==> src/rtl/resistor_capacitor_low_pass_filter.sv <==
// rtl/resistor_capacitor_low_pass_filter.sv - first-order RC low-pass filter, oversampled fixed-point integrator
module resistor_capacitor_low_pass_filter #(
  parameter int CLOCK_RATE   = 50000000,
  parameter int SAMPLE_RATE  = 48000,
  parameter int R            = 47000,
  parameter int C_35_SHIFTED = 1615,
  parameter int OVERSAMPLE   = 4
) (
  input  logic        clk,
  input  logic        reset,
  input  logic        audio_clk_en,
  input  logic [15:0] in,
  output logic [15:0] out,
  output logic        out_valid,
  output logic        busy,
  output logic        overrun
);

  // Filter coefficient: alpha = dt / (RC + dt), in Q16. dt and RC are both
  // scaled by 2^32 so the ratio is unit-free.
  localparam logic [63:0] DELTA_T_32 = (64'd1 << 32) / (64'(SAMPLE_RATE) * 64'(OVERSAMPLE));
  localparam logic [63:0] RC_32      = (64'(R) * 64'(C_35_SHIFTED)) >> 3;
  localparam logic [63:0] ALPHA_64   = (DELTA_T_32 << 16) / (RC_32 + DELTA_T_32);
  // alpha < 1.0, so the Q16 value always fits below 2^16 and is positive here.
  localparam logic signed [16:0] ALPHA_16 = 17'(ALPHA_64);

  // A full integration must complete before the next audio strobe can arrive.
  if (OVERSAMPLE < 1 || OVERSAMPLE > 64) begin : g_bad_oversample
    $error("OVERSAMPLE must be in 1..64");
  end
  if (2 * OVERSAMPLE + 2 > CLOCK_RATE / SAMPLE_RATE) begin : g_bad_rate
    $error("integration does not fit within one audio sample period");
  end

  typedef enum logic [1:0] {
    IDLE = 2'd0,
    DIFF = 2'd1,
    MAC  = 2'd2,
    OUT  = 2'd3
  } state_t;

  state_t             state_q, state_d;
  logic signed [15:0] x_q, x_d;
  logic signed [15:0] y_q, y_d;
  logic signed [16:0] diff_q, diff_d;
  logic [6:0]         cnt_q, cnt_d;
  logic [15:0]        out_q, out_d;
  logic               out_valid_q, out_valid_d;
  logic               overrun_q, overrun_d;

  logic signed [33:0] diff_ext;
  logic signed [33:0] alpha_ext;
  logic signed [33:0] prod;
  logic signed [33:0] y_ext;
  logic signed [33:0] sum_w;
  logic signed [15:0] sum_sat;

  // One Euler step: y + floor(diff * alpha / 2^16), clamped to the 16-bit range.
  always_comb begin
    diff_ext  = 34'(diff_q);
    alpha_ext = 34'(ALPHA_16);
    prod      = diff_ext * alpha_ext;
    y_ext     = 34'(y_q);
    sum_w     = y_ext + (prod >>> 16);
    if (sum_w > 34'sd32767) begin
      sum_sat = 16'sh7fff;
    end else if (sum_w < -34'sd32768) begin
      sum_sat = -16'sh8000;
    end else begin
      sum_sat = sum_w[15:0];
    end
  end

  // Next-state and datapath updates for the integration sequencer.
  always_comb begin
    state_d     = state_q;
    x_d         = x_q;
    y_d         = y_q;
    diff_d      = diff_q;
    cnt_d       = cnt_q;
    out_d       = out_q;
    out_valid_d = 1'b0;
    // Any strobe outside IDLE (including the OUT cycle) is dropped and flagged.
    overrun_d   = audio_clk_en && (state_q != IDLE);
    case (state_q)
      IDLE: begin
        if (audio_clk_en) begin
          x_d     = in;
          cnt_d   = 7'd0;
          state_d = DIFF;
        end
      end
      DIFF: begin
        diff_d  = 17'(x_q) - 17'(y_q);
        state_d = MAC;
      end
      MAC: begin
        y_d   = sum_sat;
        cnt_d = cnt_q + 7'd1;
        if (cnt_d < 7'(OVERSAMPLE)) begin
          state_d = DIFF;
        end else begin
          state_d = OUT;
        end
      end
      OUT: begin
        out_d       = y_q;
        out_valid_d = 1'b1;
        state_d     = IDLE;
      end
      default: state_d = IDLE;
    endcase
  end

  // State and datapath registers; reset abandons any sample in flight.
  always_ff @(posedge clk) begin
    if (reset) begin
      state_q     <= IDLE;
      x_q         <= '0;
      y_q         <= '0;
      diff_q      <= '0;
      cnt_q       <= '0;
      out_q       <= '0;
      out_valid_q <= 1'b0;
      overrun_q   <= 1'b0;
    end else begin
      state_q     <= state_d;
      x_q         <= x_d;
      y_q         <= y_d;
      diff_q      <= diff_d;
      cnt_q       <= cnt_d;
      out_q       <= out_d;
      out_valid_q <= out_valid_d;
      overrun_q   <= overrun_d;
    end
  end

  assign out       = out_q;
  assign out_valid = out_valid_q;
  assign overrun   = overrun_q;
  assign busy      = (state_q != IDLE);

endmodule
==> config.mk <==
export PLATFORM = asap7
export DESIGN_NAME = resistor_capacitor_low_pass_filter
export DESIGN_NICKNAME = d
export VERILOG_FILES = /design/src/rtl/resistor_capacitor_low_pass_filter.sv
export SDC_FILE = /design/constraint.sdc
export NUM_CORES = 1
export LEC_CHECK = 0
export BUFFER_PORTS_ARGS = -buffer_cell BUFx2_ASAP7_75t_R
export CORE_MARGIN = 1
export CORE_UTILIZATION = 45
export CORNER = TC
export DETAILED_ROUTE_END_ITERATION = 10
export SLEW_MARGIN = 20
export SYNTH_ARGS = -nofsm -noshare
export SYNTH_HDL_FRONTEND = slang
export SYNTH_SLANG_ARGS = --single-unit
==> constraint.sdc <==
# times in ps, capacitances in fF
create_clock -name clk -period 1095 [get_ports clk]
set_input_delay 219 -clock clk [delete_from_list [all_inputs] [get_ports clk]]
set_output_delay 219 -clock clk [all_outputs]
set_load 1 [all_outputs]
==> impl_metrics.json, run 1 <==
{
  "status": "finished, final reports clean",
  "grt-ovfl-total": 0,
  "clk_latency_ps": 67,
  "cts_sinks": 76,
  "drt-total-wl_mm": 2.08,
  "most-common-layout-cells": "99 x INVx1, 76 x NAND2x1, 76 x DFFHQNx1",
  "synth_warnings": 1,
  "clockPowerShare": 0.214,
  "min-delay-path-class": "reg -> reg",
  "path_class": "reg -> reg",
  "num_antenna_cells": 0,
  "critPathTopFamily": "simple AND/OR/NAND/NOR gates",
  "fin_crit_sh": 0.963,
  "hold_buffers": 0,
  "grt_pass1_vias": 6846,
  "power_density_nw_per_um2": 3330,
  "switchingPower_uw": 137,
  "finalSetupViolations": 0,
  "cts_tree": "built",
  "core_area_um2": 225,
  "slew_viol_final": 0,
  "crit_slowest_cell": "FAx1",
  "h-tree-depth": 3,
  "place_congestion": 0.562,
  "startpoint_type": "flop",
  "first_iter_violations": 146,
  "path_buf_inv": 0,
  "track_usage": 0.0855,
  "cts_resized": 0,
  "hold_violations": 0,
  "power_leakage_uw": 0.101,
  "placed_area_um2": 107,
  "drc_errors": 0,
  "maxSlewHeadroom": 0.420,
  "fin_skew_ps": 5.15,
  "internal-power_uw": 229,
  "fmaxAchievable_mhz": 949,
  "syn_inst": 854,
  "clockBufferDepth": 2,
  "r2r_slack_ps": 41,
  "cp_common_cell": "FAx1",
  "die_w_um": 17.2,
  "switching_share": 0.375,
  "grt_pass1_wl_mm": 3.37,
  "cts_buffers": 9,
  "syn_avg_cell_area_um2": 0.122,
  "rsz0062_at_grt": "false",
  "crit_arrival_ps": 1115,
  "combPwrFrac": 0.510,
  "synth_area_um2": 104,
  "via_per_inst": 7.36,
  "cts_setup_buffers": 0,
  "area_delta_synth_final_pct": 5.87,
  "io_buffers": 37,
  "final_common_cell": "INVx1",
  "n_fill_cell": 1183,
  "drive_gt1_frac": 0.422,
  "crit_fanout": 11,
  "fin_area_um2": 110,
  "critPathMaxStageDelay_ps": 115,
  "clockRootBuffer": "BUFx4",
  "p_seq_frac": 0.277,
  "max_cap_viol_count": 0,
  "tns_ps": 0,
  "fin_crit_ps": 1054,
  "path_cells": "XNOR2x2 > XNOR2x2 > FAx1 > FAx1 > XOR2x2 > AND4x1 > OA21x2 > OR2x2 > NOR2x1 > OR4x1 > OAI21x1 > AO221x1 > NAND3x1 > OA31x2 > OA21x2 > OR3x1 > OA211x2 > FAx1 > NAND2x1 > NAND2x1 > AO21x1 > OA211x2",
  "wire_per_inst_um": 2.12,
  "syn_nets": 907,
  "synth.distinct_cells": 39,
  "place_hpwl_mm": 1.60,
  "grt_max_degree": 61,
  "total_power_uw": 366,
  "dieArea_um2": 296,
  "ys_seq_area_frac": 0.213,
  "ys_ff_latch": 76,
  "first_pass_iters": 4,
  "ioPinCount": 38,
  "die_y_um": 17.2,
  "start_util": 0.463,
  "fin_nets": 917,
  "cp.required_ps": 1156,
  "num_vias": 7205,
  "cts.clk_slew.worst_paths_ps": 28,
  "fin_util": 0.490,
  "worst_slew_pin_slew_ps": 186,
  "worstSetupEndpointType": "flop",
  "ant_nets": 0,
  "rows": 55,
  "ir_drop_uv": 1020
}
## area by class of cell
type,count,area (um2),area share
Timing Repair Buffer,55,4.39,0.0399
Sequential cell,76,22.2,0.201
Tap cell,110,3.21,0.0292
Clock inverter,3,0.510,0.00464
Multi-Input combinational cell,623,73.0,0.664
Clock buffer,13,2.35,0.0213
Inverter,99,4.33,0.0394
## flip-flops by register name (all words and copies together) (netlist names)
signal,flops
state_q,2
cnt_q,7
out,16
out_valid,1
y_q,16
x_q,16
diff_q,17
overrun,1
## worst min-delay path: stages (launching register included)
cell      delay, ps
DFFHQNx1         60
AO21x1           20
AOI21x1          10
## kinds of logic after synthesis
kind of cell	after synthesis	share of synthesized area
buffers and inverters	155	0.0836
xor gates and xnor gates	93	0.144
and+or+nand+nor	259	0.228
AOI/OAI and AO/OA	202	0.220
DFF	76	0.213
adders and majority gates	69	0.111
## per-layer routing
metal	vias to the layer above	wire, um	track usage
M1	2814	-	-
M2	4069	874	0.200
M3	280	1050	0.177
M4	42	111	0.0180
M5	0	45	0.0183
M6	0	0	0
M7	-	0	0
## through the flow
step | hold slack [ps] | std cells | setup WS (ps)
after floorplan | 69.8 | 854 | 103
after global placement | 73.0 | 955 | 56.4
after detailed placement | 73.9 | 957 | 37.3
after CTS | 73.8 | 973 | 29.7
after global routing | 75.9 | 979 | 0.768
final | 73.5 | 979 | 41.0
## power by group through the flow
stage                     clock network [uW]  registers [uW]  logic [uW]
after floorplan                            0            97.6         174
after global placement                     0             105         180
after detailed placement                   0             105         181
after CTS                               78.8             101         182
after global routing                    81.4             102         196
final                                   78.2             101         187
## path summary, 6_finish.rpt
path | startpoint | cells after the start | end
max reg2reg | diff_q[11]$_SDFFE_PP0P_ | 22 | y_q[9]$_SDFFE_PP0P_
min | cnt_q[3]$_SDFFE_PP0P_ | 2 | cnt_q[3]$_SDFFE_PP0P_
min reg2reg | cnt_q[3]$_SDFFE_PP0P_ | 2 | cnt_q[3]$_SDFFE_PP0P_
max | diff_q[11]$_SDFFE_PP0P_ | 22 | y_q[9]$_SDFFE_PP0P_
## synth_stat cells
library cell  count  share of area
AND2x2           23          0.019
AND3x1           27          0.023
AND3x2            1        0.00098
AND4x1            7         0.0069
AND5x1            2         0.0022
AO211x2           2         0.0045
AO21x1           44          0.037
AO221x1           7         0.0098
AO22x1            1         0.0013
AO31x2            1         0.0022
AO32x1            4         0.0045
AOI211x1          3         0.0051
AOI21x1          15          0.017
AOI22x1           3         0.0042
BUFx2            49          0.034
BUFx3             4         0.0034
BUFx6f            3         0.0042
DFFHQNx1         76           0.21
FAx1             34          0.067
INVx1            99          0.042
MAJx2            35          0.044
NAND2x1          76          0.064
NAND3x1           6         0.0093
NOR2x1           28          0.024
NOR2x2            1         0.0014
NOR3x1            3         0.0046
OA211x2          64          0.072
OA21x2           37          0.036
OA22x2            4         0.0056
OA31x2            1         0.0021
OAI21x1          15          0.017
OAI22x1           1         0.0014
OR2x2            37          0.031
OR3x1            39          0.033
OR4x1             5         0.0049
OR5x1             4         0.0045
XNOR2x1           3         0.0051
XNOR2x2          55          0.085
XOR2x2           35          0.054
Note: power is estimated with default switching activity, not from simulation.
==> run 2, diff against run 1 <==
- REMOVE_ABC_BUFFERS: not set -> 1
==> run 2 against run 1 <==
  * Worst setup slack better by 2.4 ps
  * Die area unchanged
  * Largest cell class unchanged
  * Clock-buffer cell count unchanged
  * Cell count up 0.10%
  * Maximum frequency up 0.23%
  * Power down 5.1%
  * Wire length down 3.0%
  * Critical path depth unchanged
  * Final area down 0.81%
==> impl_metrics.json, run 2 (synthesis gave the netlist of run 1 again) <==
{
  "status": "finished, final reports clean",
  "cts.clk_slew.worst_paths_ps": 27,
  "fin_crit_ps": 1052,
  "clockBufferDepth": 2,
  "critPathTopFamily": "simple AND/OR/NAND/NOR gates",
  "crit_arrival_ps": 1111,
  "die_y_um": 17.2,
  "cts_buffers": 9,
  "path_class": "reg -> reg",
  "cts_resized": 0,
  "num_vias": 7196,
  "num_antenna_cells": 0,
  "fin_crit_sh": 0.960,
  "drive_gt1_frac": 0.423,
  "largest_register_ff_count": 17,
  "drc_errors": 0,
  "first_pass_iters": 4,
  "dieArea_um2": 296,
  "worstSetupEndpointType": "flop",
  "hold_violations": 0,
  "worst_slew_pin_slew_ps": 188,
  "first_iter_violations": 219,
  "rsz0062_at_grt": "false",
  "ioPinCount": 38,
  "place_hpwl_mm": 1.53,
  "grt_pass1_vias": 6665,
  "io_buffers": 37,
  "track_usage": 0.0822,
  "area_delta_synth_final_pct": 5.01,
  "regMostFlops": "diff_q",
  "rows": 55,
  "hold_buffers": 0,
  "tns_ps": 0,
  "power_density_nw_per_um2": 3190,
  "drt-total-wl_mm": 2.02,
  "fin_nets": 918,
  "power_leakage_uw": 0.0994,
  "m2_length_um": 835,
  "cp.required_ps": 1155,
  "start_util": 0.463,
  "grt_pass1_wl_mm": 3.25,
  "ir_drop_uv": 776,
  "core_area_um2": 225,
  "max_cap_viol_count": 0,
  "h-tree-depth": 3,
  "die_w_um": 17.2,
  "path_cells": "XNOR2x2 > XNOR2x2 > FAx1 > FAx1 > XOR2x2 > AND4x1 > OA21x2 > OR2x2 > NOR2x1 > OR4x1 > OAI21x1 > AO221x1 > NAND3x1 > OA31x2 > OA21x2 > OR3x1 > OA211x2 > FAx1 > NAND2x1 > NAND2x1 > AO21x1 > OA211x2",
  "hold_ws_ps": 74.6,
  "place_congestion": 0.573,
  "slew_viol_final": 0,
  "wire_per_inst_um": 2.06,
  "fmaxAchievable_mhz": 951,
  "grt-ovfl-total": 0,
  "cts_sinks": 76,
  "clk_latency_ps": 66,
  "cp_common_cell": "FAx1",
  "startpoint_type": "flop",
  "cts_tree": "built",
  "wl_m4_um": 121,
  "maxSlewHeadroom": 0.412,
  "most-common-layout-cells": "99 x INVx1, 76 x NAND2x1, 76 x DFFHQNx1",
  "final_common_cell": "INVx1",
  "ant_nets": 0,
  "finalSetupViolations": 0,
  "wl_m3_mm": 1.03,
  "via_per_inst": 7.34,
  "grt_max_degree": 51,
  "fin_skew_ps": 4.46,
  "clockRootBuffer": "BUFx4",
  "path_buf_inv": 0,
  "critPathMaxStageDelay_ps": 118,
  "crit_slowest_cell": "FAx1",
  "min-delay-path-class": "reg -> reg",
  "crit_fanout": 11
}
run 2: layout make-up:
type                    instances  area (um2)
inverters                      99        4.33
fillers                      1161         115
repair buffers                 56        4.36
multi-input cells             623        73.0
clock buffers                  13        1.47
flip-flops and latches         76        22.2
clock inverters                 3       0.525
well taps                     110        3.21
run 2: worst paths after layout:
path | startpoint | end | slack [ps] | cells after the start
worst max register to register | diff_q[9]$_SDFFE_PP0P_ | y_q[9]$_SDFFE_PP0P_ | 43 | 22
worst min-delay path | cnt_q[3]$_SDFFE_PP0P_ | cnt_q[3]$_SDFFE_PP0P_ | 75 | 2
worst max-delay path | diff_q[9]$_SDFFE_PP0P_ | y_q[9]$_SDFFE_PP0P_ | 43 | 22
worst min register to register | cnt_q[3]$_SDFFE_PP0P_ | cnt_q[3]$_SDFFE_PP0P_ | 75 | 2
run 2: report_power, final:
group	internal, uW	leakage (uW)	switching (uW)
Sequential	89.5	0.0169	12.0
Combinational	95.5	0.0802	92.8
Clock	26.0	0.00222	31.8
Total	211	0.0994	137
run 2: layer usage:
layer | global-route usage | up-vias | share of wire
M1 | - | 2816 | -
M7 | 0 | - | 0
M3 | 0.169 | 284 | 0.51
M2 | 0.198 | 4057 | 0.41
M6 | 0 | 0 | 0
M5 | 0.0155 | 0 | 0.015
M4 | 0.0153 | 39 | 0.060
run 2: timing repair:
action	CTS	global route
setup endpoints to repair	0	9
setup buffers	0	8
hold endpoints to repair	0	0
run 2: metrics by stage:
step	setup WS (ps)	util	area (um2)	std cells	power [uW]
final	43.4	0.486	109	980	348
after global routing	10.8	0.486	109	980	361
after CTS	27.5	0.483	108	972	342
after detailed placement	37.8	0.474	106	956	286
after global placement	58.4	0.474	106	956	285
after floorplan	93.9	-	99.5	798	265
run 2: tightest hold or removal path: stages, from the launching register on:
cell and delay (ps):
DFFHQNx1 60, AO21x1 21, AOI21x1 10
